===== src/rtl/load_wb_unit.sv =====
// Load/writeback unit: sequences one data-memory load at a time and merges its
// result with ALU results onto a single register-file write port.
// Optional macro LOAD_MISALIGN_CHECK_EN aborts misaligned LH/LHU/LW loads with o_misalign.
module load_wb_unit #(
    parameter int unsigned N  = 32,
    parameter int unsigned AW = 5
) (
    input  logic          i_clk,
    input  logic          i_arst,
    input  logic          i_alu_valid,
    input  logic [AW-1:0] i_alu_rd,
    input  logic [N-1:0]  i_alu_result,
    input  logic          i_ld_valid,
    input  logic [AW-1:0] i_ld_rd,
    input  logic [N-1:0]  i_ld_addr,
    input  logic [2:0]    i_ld_funct3,
    output logic          o_ld_busy,
    output logic          o_mem_req,
    output logic [N-1:0]  o_mem_addr,
    input  logic          i_mem_gnt,
    input  logic          i_mem_rvalid,
    input  logic [N-1:0]  i_mem_rdata,
    output logic          o_rf_we,
    output logic [AW-1:0] o_rf_waddr,
    output logic [N-1:0]  o_rf_wdata,
    output logic          o_stall,
    output logic          o_misalign
);

    typedef enum logic [1:0] {S_IDLE, S_REQ, S_WAIT, S_WB} state_t;

    state_t        r_state;
    state_t        w_state_nxt;
    logic [AW-1:0] r_ld_rd;
    logic [1:0]    r_ld_lane;
    logic [2:0]    r_ld_funct3;
    logic [N-1:0]  r_mem_addr;
    logic          r_mem_req;
    logic          r_busy;
    logic          r_pend_valid;
    logic [AW-1:0] r_pend_rd;
    logic [N-1:0]  r_pend_data;
    logic          r_rf_we;
    logic [AW-1:0] r_rf_waddr;
    logic [N-1:0]  r_rf_wdata;

    logic          w_ld_acc;
    logic          w_ld_wr;
    logic          w_alu_acc;
    logic          w_mis;
    logic [7:0]    w_byte;
    logic [15:0]   w_half;
    logic [N-1:0]  w_ld_data;

    assign w_ld_acc  = i_ld_valid && !r_busy;
    assign w_ld_wr   = (r_state == S_WAIT) && i_mem_rvalid;
    assign w_alu_acc = i_alu_valid && !r_pend_valid;

`ifdef LOAD_MISALIGN_CHECK_EN
    logic r_misalign;

    assign w_mis = ((i_ld_funct3 == 3'b001 || i_ld_funct3 == 3'b101) && i_ld_addr[0])
                || ((i_ld_funct3 == 3'b010) && (i_ld_addr[1:0] != 2'b00));

    always_ff @(posedge i_clk or posedge i_arst) begin
        if (i_arst) r_misalign <= 1'b0;
        else        r_misalign <= w_ld_acc && w_mis;
    end

    assign o_misalign = r_misalign;
`else
    assign w_mis      = 1'b0;
    assign o_misalign = 1'b0;
`endif

    // State register
    always_ff @(posedge i_clk or posedge i_arst) begin
        if (i_arst) r_state <= S_IDLE;
        else        r_state <= w_state_nxt;
    end

    // Next-state logic; a misaligned load spends its single busy cycle in WB
    always_comb begin
        w_state_nxt = r_state;
        case (r_state)
            S_IDLE: if (w_ld_acc)     w_state_nxt = w_mis ? S_WB : S_REQ;
            S_REQ:  if (i_mem_gnt)    w_state_nxt = S_WAIT;
            S_WAIT: if (i_mem_rvalid) w_state_nxt = S_WB;
            S_WB:                     w_state_nxt = S_IDLE;
            default:                  w_state_nxt = S_IDLE;
        endcase
    end

    // Lane select and sign/zero extension of the returned word
    always_comb begin
        w_byte = i_mem_rdata[{r_ld_lane, 3'b000} +: 8];
        w_half = i_mem_rdata[{r_ld_lane[1], 4'b0000} +: 16];
        case (r_ld_funct3)
            3'b000:  w_ld_data = {{(N-8){w_byte[7]}}, w_byte};
            3'b100:  w_ld_data = {{(N-8){1'b0}}, w_byte};
            3'b001:  w_ld_data = {{(N-16){w_half[15]}}, w_half};
            3'b101:  w_ld_data = {{(N-16){1'b0}}, w_half};
            default: w_ld_data = i_mem_rdata;
        endcase
    end

    // Load capture, memory request and write-port arbitration (load > pending > ALU)
    always_ff @(posedge i_clk or posedge i_arst) begin
        if (i_arst) begin
            r_ld_rd      <= '0;
            r_ld_lane    <= '0;
            r_ld_funct3  <= '0;
            r_mem_addr   <= '0;
            r_mem_req    <= 1'b0;
            r_busy       <= 1'b0;
            r_pend_valid <= 1'b0;
            r_pend_rd    <= '0;
            r_pend_data  <= '0;
            r_rf_we      <= 1'b0;
            r_rf_waddr   <= '0;
            r_rf_wdata   <= '0;
        end else begin
            if (w_ld_acc) begin
                r_ld_rd     <= i_ld_rd;
                r_ld_lane   <= i_ld_addr[1:0];
                r_ld_funct3 <= i_ld_funct3;
                if (!w_mis) r_mem_addr <= {i_ld_addr[N-1:2], 2'b00};
            end
            r_mem_req <= (w_state_nxt == S_REQ);
            r_busy    <= (w_state_nxt != S_IDLE);
            r_rf_we   <= 1'b0;
            if (w_ld_wr) begin
                if (r_ld_rd != '0) begin
                    r_rf_we    <= 1'b1;
                    r_rf_waddr <= r_ld_rd;
                    r_rf_wdata <= w_ld_data;
                end
                if (w_alu_acc) begin
                    r_pend_valid <= 1'b1;
                    r_pend_rd    <= i_alu_rd;
                    r_pend_data  <= i_alu_result;
                end
            end else if (r_pend_valid) begin
                r_pend_valid <= 1'b0;
                if (r_pend_rd != '0) begin
                    r_rf_we    <= 1'b1;
                    r_rf_waddr <= r_pend_rd;
                    r_rf_wdata <= r_pend_data;
                end
            end else if (w_alu_acc && (i_alu_rd != '0)) begin
                r_rf_we    <= 1'b1;
                r_rf_waddr <= i_alu_rd;
                r_rf_wdata <= i_alu_result;
            end
        end
    end

    assign o_ld_busy  = r_busy;
    assign o_mem_req  = r_mem_req;
    assign o_mem_addr = r_mem_addr;
    assign o_rf_we    = r_rf_we;
    assign o_rf_waddr = r_rf_waddr;
    assign o_rf_wdata = r_rf_wdata;
    assign o_stall    = r_pend_valid;

endmodule


===== config.mk =====
export PLATFORM = ihp-sg13g2
export DESIGN_NAME = load_wb_unit
export DESIGN_NICKNAME = d
export VERILOG_FILES = /design/src/rtl/load_wb_unit.sv
export SDC_FILE = /design/constraint.sdc
export NUM_CORES = 1
export LEC_CHECK = 0
export BUFFER_PORTS_ARGS = -buffer_cell sg13g2_buf_1
export CORE_MARGIN = 30
export CORE_UTILIZATION = 30
export CTS_BUF_LIST = sg13g2_buf_2
export CTS_CLUSTER_DIAMETER = 30
export DETAILED_ROUTE_END_ITERATION = 16
export PLACE_DENSITY_LB_ADDON = 0.12
export SETUP_SLACK_MARGIN = 0.05
export SLEW_MARGIN = 20
export SYNTH_ARGS = -nofsm -noshare
export SYNTH_HDL_FRONTEND = slang
export SYNTH_SLANG_ARGS = --single-unit
export TNS_END_PERCENT = 30

===== constraint.sdc =====
create_clock -name i_clk -period 3.7 [get_ports i_clk]
set_input_delay 0.555 -clock i_clk [delete_from_list [all_inputs] [get_ports i_clk]]
set_output_delay 0.555 -clock i_clk [all_outputs]
set_load 0.1 [all_outputs]

===== ihp-sg13g2_excerpts/config.mk =====
# Excerpt of ihp-sg13g2/config.mk
# A value set with ?= is a default, which the design's own settings replace.
export DONT_USE_CELLS += \
sg13g2_lgcp_1 \
sg13g2_sighold \
sg13g2_slgcp_1 \
sg13g2_dfrbp_2
export IO_PLACER_V ?= Metal2
export IO_PLACER_H ?= Metal3
export MIN_ROUTING_LAYER    ?= Metal2
export MAX_ROUTING_LAYER    ?= Metal5

===== ihp-sg13g2_excerpts/tech.lef =====
# Excerpt of ihp-sg13g2/lef/sg13g2_tech.lef
LAYER Metal1
  TYPE ROUTING ;
  DIRECTION HORIZONTAL ;
  PITCH 0.42 ;
  WIDTH 0.16 ;
END Metal1
LAYER Metal2
  TYPE ROUTING ;
  DIRECTION VERTICAL ;
  PITCH 0.48 ;
  WIDTH 0.20 ;
END Metal2
LAYER Metal3
  TYPE ROUTING ;
  DIRECTION HORIZONTAL ;
  PITCH 0.42 ;
  WIDTH 0.20 ;
END Metal3
LAYER Metal4
  TYPE ROUTING ;
  DIRECTION VERTICAL ;
  PITCH 0.48 ;
  WIDTH 0.20 ;
END Metal4
LAYER Metal5
  TYPE ROUTING ;
  DIRECTION HORIZONTAL ;
  PITCH 0.42 ;
  WIDTH 0.20 ;
END Metal5
# Excerpt of ihp-sg13g2/lef/sg13g2_stdcell.lef
SITE CoreSite
  CLASS CORE ;
  SIZE 0.48 BY 3.78 ;
END CoreSite

===== ihp-sg13g2_excerpts/setRC.tcl =====
# Excerpt of ihp-sg13g2/setRC.tcl
# kohm/um and pF/um, for estimates until the routed wires are extracted.
set_layer_rc -layer Metal2 -resistance 2.53519E-03 -capacitance 1.69121E-04
set_layer_rc -layer Metal3 -resistance 1.54329E-03 -capacitance 1.82832E-04
set_layer_rc -layer Metal4 -resistance 6.31424E-04 -capacitance 1.66454E-04
set_layer_rc -layer Metal5 -resistance 6.84051E-04 -capacitance 8.57431E-05
set_wire_rc -signal -resistance 2.07259E-03 -capacitance 1.73072E-04
set_wire_rc -clock -resistance 2.48603E-03 -capacitance 1.44812E-04

===== ihp-sg13g2_excerpts/cells.lib =====
/* Excerpt of the cell library that the flow read, with its values unchanged. Cells: for some kinds
   of gate, the type with the most total area after synthesis of run 1. Some cells of the worst
   setup path after synthesis of run 1 are included. Delay tables are given for some arcs of that
   path. Where several tables fit an arc's edges, the slowest sets its delay; tables that set no
   delay on this path are left out. Further tables are examples, with their first few index points
   only. Other cells, attributes and tables are omitted. */
/* ihp-sg13g2/lib/sg13g2_stdcell_typ_1p20V_25C.lib */
library (sg13g2_stdcell_typ_1p20V_25C) {
  delay_model : table_lookup;
  capacitive_load_unit (1,pf);
  leakage_power_unit : "1pW";
  time_unit : "1ns";
  voltage_unit : "1V";
  nom_temperature : 25;
  nom_voltage : 1.2;
  operating_conditions (sg13g2_stdcell_typ_1p20V_25C) {
    process : 1;
    temperature : 25;
    voltage : 1.2;
  }
  lu_table_template (TIMING_DELAY_7x7ds1) {
    variable_1 : input_net_transition;
    variable_2 : total_output_net_capacitance;
  }
  power_lut_template (passive_POWER_7x1ds1) {
    variable_1 : input_transition_time;
  }
  cell (sg13g2_a21oi_1) {
    area : 9.072;
    pin (Y) {
      direction : "output";
      function : "!((A1*A2)+B1)";
      timing () {
        related_pin : "B1";
        timing_sense : negative_unate;
        timing_type : combinational;
        when : "(A1 * !A2)";
        cell_rise (TIMING_DELAY_7x7ds1) {
          index_1 ("0.0186, 0.0966, 0.174, 0.3294, 0.6408, 1.263, 2.5074");
          index_2 ("0.001, 0.0234, 0.039, 0.0648, 0.108, 0.18, 0.3");
          values ( \
            "0.0442518, 0.177882, 0.26846, 0.41776, 0.667508, 1.08338, 1.7764", \
            "0.0714742, 0.213119, 0.303945, 0.453705, 0.703854, 1.11994, 1.81422", \
            "0.0880628, 0.246723, 0.338496, 0.488213, 0.738568, 1.15557, 1.84807", \
            "0.110441, 0.306734, 0.407092, 0.56081, 0.811394, 1.22783, 1.92065", \
            "0.141166, 0.397947, 0.520893, 0.695059, 0.958079, 1.3774, 2.0701", \
            "0.181362, 0.523613, 0.681658, 0.900786, 1.2082, 1.66193, 2.36418", \
            "0.233712, 0.687653, 0.901985, 1.1898, 1.58521, 2.13159, 2.91669" \
          );
        }
      }
    }
    pin (A1) {
      direction : "input";
      capacitance : 0.00301392;
      rise_capacitance : 0.00298592;
      fall_capacitance : 0.00304192;
    }
    pin (A2) {
      direction : "input";
      capacitance : 0.00304949;
      rise_capacitance : 0.00309582;
      fall_capacitance : 0.00300316;
    }
    pin (B1) {
      direction : "input";
      capacitance : 0.00287829;
      rise_capacitance : 0.0029488;
      fall_capacitance : 0.00280779;
    }
  }
  cell (sg13g2_a221oi_1) {
    area : 14.5152;
    cell_leakage_power : 157.856;
    pin (Y) {
      direction : "output";
      function : "!((A1*A2)+(B1*B2)+C1)";
    }
    pin (A1) {
      direction : "input";
      capacitance : 0.00296655;
      rise_capacitance : 0.00294125;
      fall_capacitance : 0.00299185;
    }
    pin (A2) {
      direction : "input";
      capacitance : 0.00300247;
      rise_capacitance : 0.00305076;
      fall_capacitance : 0.00295419;
    }
    pin (B1) {
      direction : "input";
      capacitance : 0.00292453;
      rise_capacitance : 0.00291621;
      fall_capacitance : 0.00293285;
    }
    pin (B2) {
      direction : "input";
      capacitance : 0.00302059;
      rise_capacitance : 0.00308525;
      fall_capacitance : 0.00295594;
    }
    pin (C1) {
      direction : "input";
      capacitance : 0.0028559;
      rise_capacitance : 0.00293337;
      fall_capacitance : 0.00277843;
    }
  }
  cell (sg13g2_buf_4) {
    area : 14.5152;
    pin (X) {
      direction : "output";
      function : "A";
      timing () {
        related_pin : "A";
        timing_sense : positive_unate;
        timing_type : combinational;
        cell_rise (TIMING_DELAY_7x7ds1) {
          index_1 ("0.0186, 0.0966, 0.174, 0.3294, 0.6408, 1.263, 2.5074");
          index_2 ("0.001, 0.0936, 0.156, 0.2592, 0.432, 0.72, 1.2");
          values ( \
            "0.0708627, 0.146472, 0.190494, 0.262318, 0.382614, 0.582578, 0.915767", \
            "0.112562, 0.189354, 0.233147, 0.305124, 0.425221, 0.625319, 0.958699", \
            "0.142069, 0.221334, 0.264958, 0.336668, 0.456993, 0.657009, 0.989728", \
            "0.186016, 0.270647, 0.313167, 0.384914, 0.504516, 0.704125, 1.03711", \
            "0.250398, 0.343617, 0.387176, 0.458528, 0.576566, 0.774763, 1.10751", \
            "0.343592, 0.452729, 0.497676, 0.567669, 0.685707, 0.882699, 1.21466", \
            "0.476174, 0.609273, 0.659483, 0.731131, 0.84833, 1.04444, 1.3752" \
          );
        }
      }
    }
    pin (A) {
      direction : "input";
      capacitance : 0.00370215;
      rise_capacitance : 0.0038592;
      fall_capacitance : 0.00354511;
    }
  }
  cell (sg13g2_dfrbpq_1) {
    area : 48.9888;
    cell_leakage_power : 510.516;
    pin (Q) {
      direction : "output";
      function : "IQ";
    }
    pin (CLK) {
      direction : "input";
      capacitance : 0.00276968;
      rise_capacitance : 0.00296935;
      fall_capacitance : 0.00253673;
      internal_power () {
        rise_power (passive_POWER_7x1ds1) {
          index_1 ("0.0186, 0.0966, 0.174");
          values ( \
            "0.0110468, 0.0106605, 0.0106869" \
          );
        }
      }
    }
    pin (D) {
      direction : "input";
      capacitance : 0.00141962;
      rise_capacitance : 0.00140953;
      fall_capacitance : 0.00142972;
    }
    pin (RESET_B) {
      direction : "input";
      capacitance : 0.00508666;
      rise_capacitance : 0.00509659;
      fall_capacitance : 0.00507838;
    }
    ff (IQ,IQN) {
      clear : "RESET_B'";
      clocked_on : "CLK";
      next_state : "D";
    }
  }
  cell (sg13g2_mux2_1) {
    area : 18.144;
    cell_leakage_power : 246.339;
    pin (X) {
      direction : "output";
      function : "(!S*A0)+(S*A1)";
    }
    pin (A0) {
      direction : "input";
      capacitance : 0.00278055;
      rise_capacitance : 0.00282301;
      fall_capacitance : 0.00273808;
    }
    pin (A1) {
      direction : "input";
      capacitance : 0.00288461;
      rise_capacitance : 0.0029269;
      fall_capacitance : 0.00284232;
    }
    pin (S) {
      direction : "input";
      capacitance : 0.00505031;
      rise_capacitance : 0.00509659;
      fall_capacitance : 0.00500403;
    }
  }
  cell (sg13g2_o21ai_1) {
    area : 9.072;
    cell_leakage_power : 126.64;
    pin (Y) {
      direction : "output";
      function : "!((A1+A2)*B1)";
    }
    pin (A1) {
      direction : "input";
      capacitance : 0.00337155;
      rise_capacitance : 0.00346418;
      fall_capacitance : 0.00327892;
    }
    pin (A2) {
      direction : "input";
      capacitance : 0.0033406;
      rise_capacitance : 0.00352754;
      fall_capacitance : 0.00315366;
    }
    pin (B1) {
      direction : "input";
      capacitance : 0.00320963;
      rise_capacitance : 0.00329962;
      fall_capacitance : 0.00311964;
    }
  }
}

Word-level counts from Yosys, hierarchy flattened
Index checks and enable logic that the tools add are counted.
- register bits: 120
- latch bits: 0
- memory bits (writable): 0
- memory bits (read-only): 0
- input port bits: 115
- logic and storage cells: 62
- memories kept: 0
- $add $sub $neg: 0
- multiply operators: 0
- divide/modulo/power cells: 0
- $lt $le $gt $ge: 0
- eq/ne operators: 10
- shift-type cells: 2
- multiplexer cells: 22
- bitwise logic cells: 0
- reduce and logical (&&, ||, !) cells: 15
- operator list (kind ; number):
    $mux W32 ; 5
    $pmux W32 S4 ; 1
    $shiftx A32 B6 Y16 ; 1
    $shiftx A32 B6 Y8 ; 1
    $mux W5 ; 5
    $reduce_bool A5 Y1 ; 3
    $pmux W2 S4 ; 1
    $mux W1 ; 7
    $eq A3 B3 Y1 const B ; 2
    $mux W2 ; 3
    $eq A2 B1 Y1 const B ; 2
    $eq A2 B2 Y1 const B ; 2
    $logic_and A1 B1 Y1 ; 4
    $ne A2 B1 Y1 const B ; 2
    $eq A3 B1 Y1 const B ; 1
    $logic_not A3 Y1 ; 1
    $ne A3 B1 Y1 const B ; 1
    $reduce_and A3 Y1 ; 1
    $reduce_bool A3 Y1 ; 1
    $logic_not A1 Y1 ; 2
    $logic_not A2 Y1 ; 1
    $reduce_and A2 Y1 ; 1
    $reduce_bool A2 Y1 ; 1

Logic depth before layout (Yosys ltp)
Gate-level depths: netlist of run 1.
- depth after elaboration: 6
- depth in mapped cells: 10

Least setup slack after synthesis of run 1
OpenSTA, ideal clock, no wires.
- path kind: flip-flop to flip-flop
- start point: register r_pend_valid (netlist: o_stall)
- end point: register r_rf_wdata[23] (netlist: o_rf_wdata[23])
- setup time: 0.138 ns
- arrival: 1.380 ns
- slack: 2.182 ns
- cell stages (with the launch flop): 10
- path buffers: 4
- clock period less this slack: 1.518 ns
- cells stage by stage: dfrbpq_1 > buf_4 > inv_2 > a21oi_1 > nor3_2 > or2_1 > buf_8 > buf_16 > buf_16 > a221oi_1
- word-level cells in the longest chain between the ends: 5
- ends and longest elaborated chain (what ; RTL line ; text):
    start, declared ; 40 ; logic r_pend_valid;
    start signal, assigned ; 116 ; r_pend_valid <= 1'b0;
    start signal, assigned ; 139 ; r_pend_valid <= 1'b1;
    start signal, assigned ; 144 ; r_pend_valid <= 1'b0;
    $logic_not A1 Y1 ; 57 ; assign w_alu_acc = i_alu_valid && !r_pend_valid;
    $logic_and A1 B1 Y1 ; 57 ;
    $logic_and A1 B1 Y1 ; 150 ; end else if (w_alu_acc && (i_alu_rd != '0)) begin
    $reduce_bool A3 Y1 (no source line) ; - ;
    $reduce_and A3 Y1 (no source line) ; - ;
    end signal, assigned ; 136 ; r_rf_wdata <= w_ld_data;
    end signal, assigned ; 148 ; r_rf_wdata <= r_pend_data;
    end signal, assigned ; 153 ; r_rf_wdata <= i_alu_result;
    end, declared ; 45 ; logic [N-1:0] r_rf_wdata;
Parallel ways exist; a longest one is shown, timed or not.
A chain may end at the register's enable or synchronous reset.

Worst setup path after layout of run 1
- start point: register r_state[1]
- end point: register r_pend_data[19]
- word-level cells in the longest chain between the ends: 3
- ends and longest elaborated chain (what ; RTL line ; text):
    start, declared ; 32 ; state_t r_state;
    start signal, assigned ; 79 ; else r_state <= w_state_nxt;
    $eq A2 B2 Y1 ; 56 ; assign w_ld_wr = (r_state == S_WAIT) && i_mem_rvalid;
    $logic_and A1 B1 Y1 ; 56 ;
    $reduce_and A2 Y1 (no source line) ; - ;
    end signal, assigned ; 141 ; r_pend_data <= i_alu_result;
    end, declared ; 42 ; logic [N-1:0] r_pend_data;
No other way between the ends.

The excerpt's cells in the synthesized netlist of run 1
- cells by type (library cell ; number ; area (µm²)):
    dfrbpq_1 ; 120 ; 5878.7
    mux2_1 ; 106 ; 1923.3
    a221oi_1 ; 37 ; 537.1
    o21ai_1 ; 34 ; 308.4
    a21oi_1 ; 17 ; 154.2
    buf_4 ; 7 ; 101.6
    types not in the excerpt (26) ; 207 ; 1971.9
    all cells ; 528 ; 10875.2

Worst setup path after synthesis of run 1, arc by arc
OpenSTA, ideal clock, no wires.
- path kind: flip-flop to flip-flop
- launch clock arrival: 0.0000 ns
- arc by arc (library cell ; pins ; edge in and out ; slew at the input (ns) ; fanout ; load (pF) ; arc delay (ns)):
    dfrbpq_1 ; CLK to Q ; rise to rise ; 0.0000 ; 2 ; 0.1039 ; 0.4358
    buf_4 ; A to X ; rise to rise ; 0.4256 ; 7 ; 0.0195 ; 0.2234
    inv_2 ; A to Y ; rise to fall ; 0.0544 ; 10 ; 0.0298 ; 0.0676
    a21oi_1 ; B1 to Y ; fall to rise ; 0.0562 ; 2 ; 0.0092 ; 0.1078
    nor3_2 ; B to Y ; rise to fall ; 0.1069 ; 3 ; 0.0086 ; 0.0675
    or2_1 ; B to X ; fall to fall ; 0.0422 ; 1 ; 0.0084 ; 0.1172
    buf_8 ; A to X ; fall to fall ; 0.0439 ; 2 ; 0.0252 ; 0.0837
    buf_16 ; A to X ; fall to fall ; 0.0258 ; 10 ; 0.0736 ; 0.0795
    buf_16 ; A to X ; fall to fall ; 0.0298 ; 10 ; 0.0316 ; 0.0739
    a221oi_1 ; A2 to Y ; fall to rise ; 0.0223 ; 1 ; 0.0014 ; 0.1237
- arrival: 1.3800 ns
- data required time: 3.5618 ns
- slack: 2.1818 ns

==> results of run 1 <==
-- layer usage --
layer	up-vias	track usage [%]
Metal3	53	10.67
Metal5	-	0
Metal4	2	0.01389
Metal1	2476	-
Metal2	2116	14.52
-- placed cells by master (no fill, tap or decap), types with 3 or more instances in the layout --
cell type  instances
and2_1             7
dfrbpq_1         120
a21oi_1           17
nand3b_1           6
nor3_1             3
nand2_1           27
nand2b_1          14
tielo              3
a21o_1            13
o21ai_1           34
nor2_1            24
inv_1             39
nand3_1            3
a22oi_1            9
or2_1              4
a221oi_1          37
buf_1            252
nor2b_1           17
mux2_1           106
buf_2             49
-- worst reg2reg max path: stages (launching register included) --
cell	delay (ns)
dfrbpq_1	0.23
nor2b_2	0.23
nand2_2	0.09
nor2_1	0.27
buf_1	0.24
buf_1	0.17
buf_1	0.24
mux2_1	0.21
-- cells by family (layout without fill, tap and decap cells) --
| kind of cell | count (synthesis) | after routing | synth area share, % |
|---|---|---|---|
| mux | 107 | 107 | 17.87 |
| flops | 120 | 120 | 54.06 |
| other cells | 1 | 3 | 0.06674 |
| buf+inv | 76 | 341 | 7.308 |
| compound gates | 110 | 110 | 11.61 |
| simple gates | 114 | 114 | 9.093 |
-- power groups by stage --
stage / Clock [mW] / Sequential [mW] / Combinational (mW)
detailed placement: 0 / 2.86 / 2.60
floorplan: 0 / 4.09 / 0.903
finish: 0.603 / 2.83 / 2.57
global placement: 0 / 2.86 / 2.58
global route: 0.685 / 2.88 / 2.73
CTS: 0.617 / 2.84 / 2.61
-- cells in the mapped netlist, types with 6 or more instances --
cell type | count | area (sq um)
nor2_1 | 24 | 174.2
and2_1 | 7 | 63.50
nor2b_1 | 17 | 154.2
dfrbpq_1 | 120 | 5879
buf_1 | 20 | 145.2
inv_1 | 31 | 168.7
a21o_1 | 13 | 165.1
buf_2 | 8 | 72.58
o21ai_1 | 34 | 308.4
nand3b_1 | 6 | 76.20
mux2_1 | 106 | 1923
buf_4 | 7 | 101.6
a22oi_1 | 9 | 97.64
nand2b_1 | 14 | 127.0
nand2_1 | 27 | 196.0
a21oi_1 | 17 | 154.2
a221oi_1 | 37 | 537.1
-- registers in the layout, summed over array words and instances, names as in the netlist --
name,count
o_rf_wdata,32
r_pend_data,32
o_mem_addr,30
o_rf_waddr,5
r_ld_rd,5
r_pend_rd,5
r_ld_funct3,3
r_ld_lane,2
r_state,2
o_ld_busy,1
o_mem_req,1
o_rf_we,1
o_stall,1
-- per-stage QoR --
step | setup WS (ns) | util (%) | power (mW) | hold slack, ns | cell area (sq um)
after floorplan | 0.8817 | - | 4.998 | 0.2690 | 10890
after global placement | 1.626 | 33.68 | 5.441 | 0.2887 | 12100
after detailed placement | 1.590 | 33.68 | 5.458 | 0.2937 | 12100
after CTS | 1.843 | 35.04 | 6.059 | 0.2623 | 12590
after global routing | 1.711 | 35.04 | 6.299 | 0.2187 | 12590
final | 1.893 | 35.04 | 5.998 | 0.2963 | 12590
-- worst max path at each step --
stage	start	end	slack, ns
floorplan	i_arst	o_ld_busy	0.88
global placement	i_ld_valid	o_mem_addr[12]	1.63
detailed placement	i_ld_valid	o_mem_addr[19]	1.59
CTS	o_stall	o_stall	1.84
global route	r_state[1]	r_pend_data[19]	1.71
finish	r_state[1]	r_pend_data[19]	1.89
-- area by class of cell --
class,instances,area [sq um]
Clock inverter,8,43.55
Inverter,32,176.0
Multi-Input combinational cell,331,4195
Fill cell,2340,23340
Clock buffer,49,444.5
Sequential cell,120,5879
Tie cell,3,21.77
Timing Repair Buffer,252,1829
==> flow_summary.json, run 1 <==
{
  "top_layer_used": "Metal5",
  "antenna_cells": 0,
  "synth_ff_type": "dfrbpq_1",
  "cts_htree_levels": 5,
  "ff2ff_setup_slack_ns": 1.89,
  "p_sw_share_pct": 41.17,
  "cellInternalPower_mw": 3.527,
  "port_buffers": 185,
  "fp.dieW_um": 250.4,
  "fin_crit_ns": 1.807,
  "cp-start-kind": "flip-flop",
  "grt_pass1_wl_um": 42200,
  "syn_inst": 528,
  "setup_viol": 0,
  "path_max_fanout": 8,
  "finClkSkew_ns": 0.02035,
  "cp.required_ns": 3.99,
  "layout.nets": 904,
  "dp_hpwl_um": 24390,
  "routedWlPerCell_um": 36.87,
  "ioPinCount": 189,
  "dieArea_sq_mm": 0.06270,
  "die_h_um": 250.4,
  "cts_setup_buffers": 0,
  "insertion_delay_ns": 0.43,
  "fin_cells": 795,
  "power_density_mw_per_mm2": 476.5,
  "drt_iter0_drc": 221,
  "r2r_start": "r_state[1]",
  "ys_types": 32,
  "drt-total-wl_um": 29310,
  "final_antenna_net_count": 0,
  "cts_inserted_buffers": 49,
  "ir_worst_vdd_uv": 5658,
  "arrival_ns": 2.10,
  "leakagePower_nw": 1508,
  "clk_path_buf_depth": 3,
  "violations": "fanout limit",
  "rows": 50,
  "critPathBufInv": 3,
  "crit_slowest_cell": "nor2_1",
  "crit_type": "flip-flop to flip-flop",
  "rsz0062_at_grt": "false",
  "whs_endpoint": "r_ld_funct3[0]",
  "wl_metal3_um": 13830,
  "status": "finished with violations",
  "core_area_sq_mm": 0.03593,
  "combPwrFrac_pct": 42.8,
  "clkTransAtPathRegs_ns": 0.05,
  "drc": 0,
  "root_buffer": "buf_2",
  "ys_warn_count": 1,
  "post-place-cells": 738,
  "n_tap_cell": 0,
  "drv_fanout": 1,
  "crit_family": "buffers and inverters",
  "tns_ns": 0,
  "hold_class": "input pin to flip-flop",
  "relSlewSlack_pct": 76.25,
  "first_global_vias": 5307,
  "net-switching-power_mw": 2.470,
  "fmax_mhz": 553.3,
  "slew_violations": 0,
  "power_frac_clock_pct": 10.0,
  "worst_pin_slew_ns": 0.5955,
  "synth_area_sq_mm": 0.01088,
  "drt-metal2-wl_um": 15200,
  "antenna_found_initial": 0,
  "grt_overflow": 0,
  "path_cells": "nor2b_2 > nand2_2 > nor2_1 > buf_1 > buf_1 > buf_1 > mux2_1",
  "pwr-share-seq_pct": 47.1,
  "gr-usage-all-layers_pct": 6.207,
  "drive_gt1_share_pct": 7.044,
  "r2r-end": "r_pend_data[19]",
  "cpMostUsedCell": "buf_1",
  "holdPathStages": 3,
  "grt_max_degree": 17,
  "rr_worst_depth": 7,
  "hold_buffers": 0,
  "post-route-period-util_pct": 48.85,
  "vias": 4647,
  "cp.depth": 7,
  "cp-end-kind": "flip-flop",
  "dr_wl_metal4_um": 281,
  "globalplace.congestion": 0.5592,
  "viasPerCell": 5.845,
  "ys_seq_area_share_pct": 54.06,
  "initial_core_util_pct": 30.27,
  "layout-area-overhead-vs-synth_pct": 15.75,
  "cpPeakStageDelay_ns": 0.27,
  "cts.sinks": 120,
  "cts_resized": 0,
  "max-cap-violations": 0,
  "hold_start": "i_ld_funct3[0]",
  "ys_seq_elements": 120,
  "cts_tree": "built",
  "firstDrtPassIters": 5,
  "syn_avg_cell_area_sq_um": 20.60,
  "hold_viol_final": 0
}
Power figures use the tool's default switching activity.
==> run 2: changes to the inputs <==
--- a/config.mk
+++ b/config.mk
@@ -5,6 +5,7 @@
 export SDC_FILE = /design/constraint.sdc
 export NUM_CORES = 1
 export LEC_CHECK = 0
+export ABC_AREA = 1
 export BUFFER_PORTS_ARGS = -buffer_cell sg13g2_buf_1
 export CORE_MARGIN = 30
 export CORE_UTILIZATION = 30
==> constraint.sdc (replaced) <==
create_clock -name i_clk -period 1.6 [get_ports i_clk]
set_input_delay 0.24 -clock i_clk [delete_from_list [all_inputs] [get_ports i_clk]]
set_output_delay 0.24 -clock i_clk [all_outputs]
set_load 0.1 [all_outputs]
==> run 2 against run 1 <==
The flow still finishes with violations (fanout limit). Register-to-register slack worse by 1.7 ns. Synthesized cell count up 30%. Clock power up 140%. Wire length up 11%.
==> flow_summary.json, run 2 <==
{
  "port_buffers": 185,
  "viasPerCell": 5.408,
  "ys_seq_area_share_pct": 50.97,
  "leakagePower_nw": 1505,
  "ir_worst_vdd_uv": 13060,
  "setup_slack_ns": 0.1935,
  "path_max_fanout": 8,
  "grt_overflow": 0,
  "hold_viol_final": 0,
  "routedWlPerCell_um": 30.71,
  "die_h_um": 256.1,
  "yosysTopAreaCellShare_pct": 50.97,
  "initial_core_util_pct": 30.55,
  "slew_violations": 0,
  "syn_inst": 688,
  "fin_cells": 1055,
  "gr-usage-all-layers_pct": 6.454,
  "post-place-cells": 917,
  "cts_tree": "built",
  "synthTopCellsByArea": "dfrbpq_1 (51%), nand2_1 (9.4%), mux2_1 (7.2%)",
  "drc": 0,
  "violations": "fanout limit",
  "fin_area_sq_mm": 0.01476,
  "cp-start-kind": "flip-flop",
  "drt-total-wl_um": 32400,
  "status": "finished with violations",
  "fin_worst_hold_slack_ns": 0.09465,
  "power_density_mw_per_mm2": 954.5,
  "tns_ns": 0,
  "cp-end-kind": "flip-flop",
  "globalplace.congestion": 0.5294,
  "dieArea_sq_mm": 0.06558,
  "ioPinCount": 189,
  "ys_warn_count": 1,
  "worstSetupEndpoint": "o_rf_wdata[19]",
  "critPathLaunch": "r_state[0]",
  "dpl_cell_area_sq_mm": 0.01295,
  "ys_seq_elements": 120,
  "fp.dieW_um": 256.1,
  "fin_crit_ns": 1.406,
  "syn_avg_cell_area_sq_um": 16.76,
  "dp_hpwl_um": 26370,
  "final_antenna_net_count": 0,
  "firstDrtPassIters": 6,
  "hold_class": "input pin to async pin",
  "r2r_start": "r_state[0]",
  "drv_fanout": 1,
  "drt_iter0_drc": 140,
  "ys_types": 28,
  "n_tap_cell": 0,
  "crit_type": "flip-flop to flip-flop",
  "grt_max_degree": 17,
  "cp.required_ns": 1.90,
  "first_global_vias": 6347,
  "final_common_cell": "buf_1",
  "relSlewSlack_pct": 80.81,
  "ys_top_cells_by_count": "nand2_1 (149), dfrbpq_1 (120), o21ai_1 (65), inv_1 (52), mux2_1 (46)",
  "layout_common_cells": "buf_1 (263), nand2_1 (149), dfrbpq_1 (120), dlygate4sd3_1 (79), o21ai_1 (65)",
  "rsz0062_at_grt": "false",
  "finClkSkew_ns": 0.01695,
  "grt_pass1_wl_um": 46630,
  "yosysMostFrequentCell": "nand2_1",
  "layout-area-overhead-vs-synth_pct": 27.95,
  "r2r-end": "o_rf_wdata[19]",
  "cts_resized": 0,
  "layout.nets": 1164,
  "rows": 51,
  "clkTransAtPathRegs_ns": 0.06,
  "ff2ff_setup_slack_ns": 0.19,
  "vias": 5705,
  "antenna_cells": 0,
  "max-cap-violations": 0,
  "synth_ff_type": "dfrbpq_1",
  "rr_worst_depth": 11,
  "root_buffer": "buf_2",
  "setup_viol": 0,
  "synth_top_area_cell": "dfrbpq_1",
  "drive_gt1_share_pct": 14.41,
  "dp_slack_ns": 0.06656,
  "insertion_delay_ns": 0.43,
  "antenna_found_initial": 0,
  "synth_area_sq_mm": 0.01153,
  "fmax_mhz": 711.0,
  "cts_htree_levels": 5,
  "worst_pin_slew_ns": 0.4810,
  "cts_inserted_buffers": 49,
  "clk_path_buf_depth": 3,
  "cts.sinks": 120,
  "core_area_sq_mm": 0.03775,
  "arrival_ns": 1.70,
  "post-route-period-util_pct": 87.90
}
==> run 2: cell count changes in the layout (fill, tap and decap cells not counted), sizes merged, moves of 13 or more <==
| cell | previous run | this run |
|---|---|---|
| a221oi | 37 | 5 |
| dlygate4sd3 | 0 | 79 |
| nand3 | 3 | 29 |
| nand2 | 28 | 150 |
| nor3 | 4 | 28 |
| mux2 | 107 | 46 |
| a21o | 13 | 0 |
| inv | 40 | 65 |
| nand2b | 14 | 1 |
| nor2b | 18 | 5 |
| buf | 301 | 329 |
| a21oi | 17 | 50 |
| nor2 | 24 | 55 |
| o21ai | 34 | 65 |
==> run 2: how the worst min path moves through the flow <==
stage	cells after the start	slack (ns)	from	to
global placement	2	0.29	r_pend_data[30]	r_pend_data[30]
CTS	3	0.002	i_mem_gnt	r_state[1]
detailed placement	2	0.29	r_pend_data[27]	r_pend_data[27]
floorplan	2	0.28	r_pend_data[10]	r_pend_data[10]
global route	2	0.03	i_arst	o_rf_waddr[0]
finish	2	0.09	i_arst	o_rf_waddr[0]
==> run 2: critical path: stages, from the launching register on <==
cell      delay [ns]
dfrbpq_1        0.22
inv_4           0.03
nand2_2         0.04
nor2b_2         0.04
buf_8           0.08
nor2_2          0.12
inv_4           0.06
o21ai_1         0.13
buf_1           0.18
buf_1           0.21
nor3_1          0.09
a21oi_2         0.07
==> run 2: per-stage QoR <==
| stage | power (mW) | utilization (%) |
|---|---|---|
| after global placement | 12.67 | 34.30 |
| after floorplan | 11.38 | - |
| after CTS | 14.19 | 38.32 |
| after detailed placement | 12.66 | 34.30 |
| final | 14.09 | 39.09 |
| after global routing | 14.87 | 39.09 |
==> run 2: kinds of logic (layout without fill, tap and decap cells) <==
logic type | Yosys count | after routing | synth area share [%]
compound gates | 136 | 136 | 12.93
other cells | 1 | 3 | 0.06293
flops | 120 | 120 | 50.97
mux | 46 | 46 | 7.236
simple gates | 277 | 277 | 20.01
buf+inv | 108 | 473 | 8.794
==> run 2: report_power, final <==
group          total [mW]  internal [mW]  switching (mW)
combinational        6.23           1.58            4.65
clock                1.44          0.615           0.820
sequential           6.42           5.93           0.496
total                14.1           8.12            5.97
==> run 2: metal layers <==
metal   vias to the layer above  global-route usage (%)  wire (um)
Metal1                     3083                       -          -
Metal5                        -                       0          0
Metal3                       42                   11.22      15450
Metal2                     2580                   14.94      16760
Metal4                        0                       0        182
==> run 2: cell type report <==
| type | instances | area [sq um] |
|---|---|---|
| inverter | 57 | 328.4 |
| clock buffer | 49 | 444.5 |
| sequential | 120 | 5879 |
| timing repair buffer | 359 | 3407 |
| tie | 3 | 21.77 |
| multi-input combinational | 459 | 4634 |
| fill | 2462 | 23000 |
| clock inverter | 8 | 43.55 |
==> run 2: what timing repair did <==
action                                 in CTS  in global routing
setup endpoints to repair                   0                 47
endpoints found under the hold margin      63                 16
hold buffers                               63                 16
setup buffers                               0                  2
==> run 3: changes to the inputs <==
--- a/config.mk
+++ b/config.mk
@@ -13,7 +13,8 @@
 export CTS_CLUSTER_DIAMETER = 30
 export DETAILED_ROUTE_END_ITERATION = 16
 export PLACE_DENSITY_LB_ADDON = 0.12
-export SETUP_SLACK_MARGIN = 0.05
+export RECOVER_POWER = 25
+export SETUP_SLACK_MARGIN = 0.5
 export SLEW_MARGIN = 20
 export SYNTH_ARGS = -nofsm -noshare
 export SYNTH_HDL_FRONTEND = slang
==> run 3 against run 2 <==
Highest routed layer unchanged. Sequential power rose by 0.6%. Maximum frequency grew 17%. The flow still finishes with violations (fanout limit). Die area stayed put.
==> flow_summary.json, run 3 (same netlist as run 2, synthesis figures left out) <==
{
  "vias": 5899,
  "wl_metal3_um": 15430,
  "grt_max_degree": 17,
  "layout_common_cells": "buf_1 (187), nand2_1 (147), buf_2 (139), dfrbpq_1 (116), dlygate4sd3_1 (79)",
  "drt-metal2-wl_um": 17960,
  "drv_fanout": 1,
  "die_h_um": 256.1,
  "crit_type": "flip-flop to flip-flop",
  "layout-area-overhead-vs-synth_pct": 40.08,
  "post-route-period-util_pct": 75.34,
  "finClkSkew_ns": 0.01268,
  "drt_iter0_drc": 205,
  "layout.nets": 1203,
  "clk_path_buf_depth": 3,
  "final_common_cell": "buf_1",
  "fmax_mhz": 829.5,
  "n_tap_cell": 0,
  "grt_pass1_wl_um": 47830,
  "max-cap-violations": 0,
  "drive_gt1_share_pct": 26.97,
  "clkTransAtPathRegs_ns": 0.05,
  "gr-usage-all-layers_pct": 6.621,
  "port_buffers": 185,
  "cts_tree": "built",
  "globalplace.congestion": 0.5355,
  "path_max_fanout": 5,
  "initial_core_util_pct": 30.55,
  "cts_inserted_buffers": 49,
  "fin_crit_ns": 1.206,
  "insertion_delay_ns": 0.43,
  "power_density_mw_per_mm2": 916.5,
  "finish.utilization_pct": 42.80,
  "slew_violations": 0,
  "cp.required_ns": 1.90,
  "core_area_sq_mm": 0.03775,
  "arrival_ns": 1.51,
  "violations": "fanout limit",
  "rsz0062_at_grt": "true",
  "status": "finished with violations",
  "relSlewSlack_pct": 88.24,
  "routedWlPerCell_um": 30.69,
  "drt-total-wl_um": 33570,
  "hold_class": "input pin to flip-flop",
  "drc": 0,
  "cts_htree_levels": 5,
  "cp-start-kind": "flip-flop",
  "leakagePower_nw": 1445,
  "antenna_cells": 0,
  "n_fill_cell": 2422,
  "ir_worst_vdd_uv": 22300,
  "hold_viol_final": 0,
  "dp_hpwl_um": 26530,
  "first_global_vias": 6475,
  "fp.dieW_um": 256.1,
  "firstDrtPassIters": 4,
  "antenna_found_initial": 0,
  "tns_ns": 0,
  "final_antenna_net_count": 0,
  "viasPerCell": 5.392,
  "ioPinCount": 189,
  "dieArea_sq_mm": 0.06558,
  "root_buffer": "buf_2",
  "grt_overflow": 0,
  "worst_pin_slew_ns": 0.2948,
  "cp-end-kind": "flip-flop",
  "cts.sinks": 120,
  "setup_viol": 0,
  "rows": 51,
  "dr_wl_metal4_um": 187
}
==> run 3: cell count changes in the layout (fill, tap and decap cells not counted), sizes merged <==
| cell | delta |
|---|---|
| buf | +39 |
==> run 3: routing by layer <==
metal	GRT usage [%]	vias to the layer above	share of wire, %
Metal1	-	3162	-
Metal2	15.73	2694	53
Metal3	11.19	43	46
Metal4	0	0	0.56
Metal5	0	-	0
==> run 3: path summary, 6_finish.rpt <==
kind                                    start              to  slack (ns)  depth (start not counted)
min in group asynchronous              i_arst  o_mem_addr[30]        0.54                          3
worst min-delay path              i_alu_valid         o_stall        0.07                          3
worst max register to register     r_state[0]  o_rf_wdata[10]        0.39                         12
worst min register to register  o_rf_wdata[2]   o_rf_wdata[2]        0.31                          2
max in group asynchronous              i_arst  o_mem_addr[11]        0.46                          6
worst max-delay path               r_state[0]  o_rf_wdata[10]        0.39                         12
==> run 3: final cells by class <==
cell class	count	area (sq um)	share of cell area [%]
flip-flops and latches	120	5886	36.43
tie cells	3	21.77	0.1348
inverters	57	326.6	2.021
clock buffers	49	444.5	2.751
repair buffers	398	4627	28.64
clock inverters	8	43.55	0.2695
multi-input cells	459	4808	29.76
==> run 3: where the power goes <==
| part | internal, mW | switching (mW) | total (mW) |
|---|---|---|---|
| Sequential | 5.93 | 0.523 | 6.46 |
| Combinational | 2.15 | 4.77 | 6.92 |
| Clock | 0.616 | 0.818 | 1.43 |
==> run 3: worst max-delay path: stages (launching register included) <==
cell	delay [ns]
dfrbpq_1	0.22
inv_4	0.03
nand2_2	0.03
nor2b_2	0.04
buf_8	0.08
nor2_2	0.08
inv_4	0.04
o21ai_1	0.13
buf_2	0.16
buf_8	0.10
buf_8	0.07
nor3_2	0.03
a21oi_2	0.06
==> run 3: what timing repair did <==
item / in CTS / in global routing
endpoints found under the hold margin: 69 / 10
endpoints found under the setup margin: 146 / 154
setup buffers: 15 / 14
gates cloned: 0 / 0
pin swaps: 15 / 9
resized for setup: 168 / 37
hold buffers: 69 / 10
==> run 3: stage by stage <==
step | total power [mW] | hold slack (ns) | cell area (sq um) | std cells | setup slack, ns
2_1_floorplan | 11.37 | 0.2814 | 11550 | 690 | 0.1611
3_3_place_gp | 12.69 | 0.2908 | 13020 | 928 | 0.1460
3_5_place_dp | 12.68 | 0.2940 | 13030 | 929 | 0.1028
4_1_cts | 14.72 | 0.00002612 | 15580 | 1070 | 0.3704
5_1_grt | 15.60 | 0.01009 | 16160 | 1094 | 0.2865
6_report | 14.81 | 0.07212 | 16160 | 1094 | 0.3945
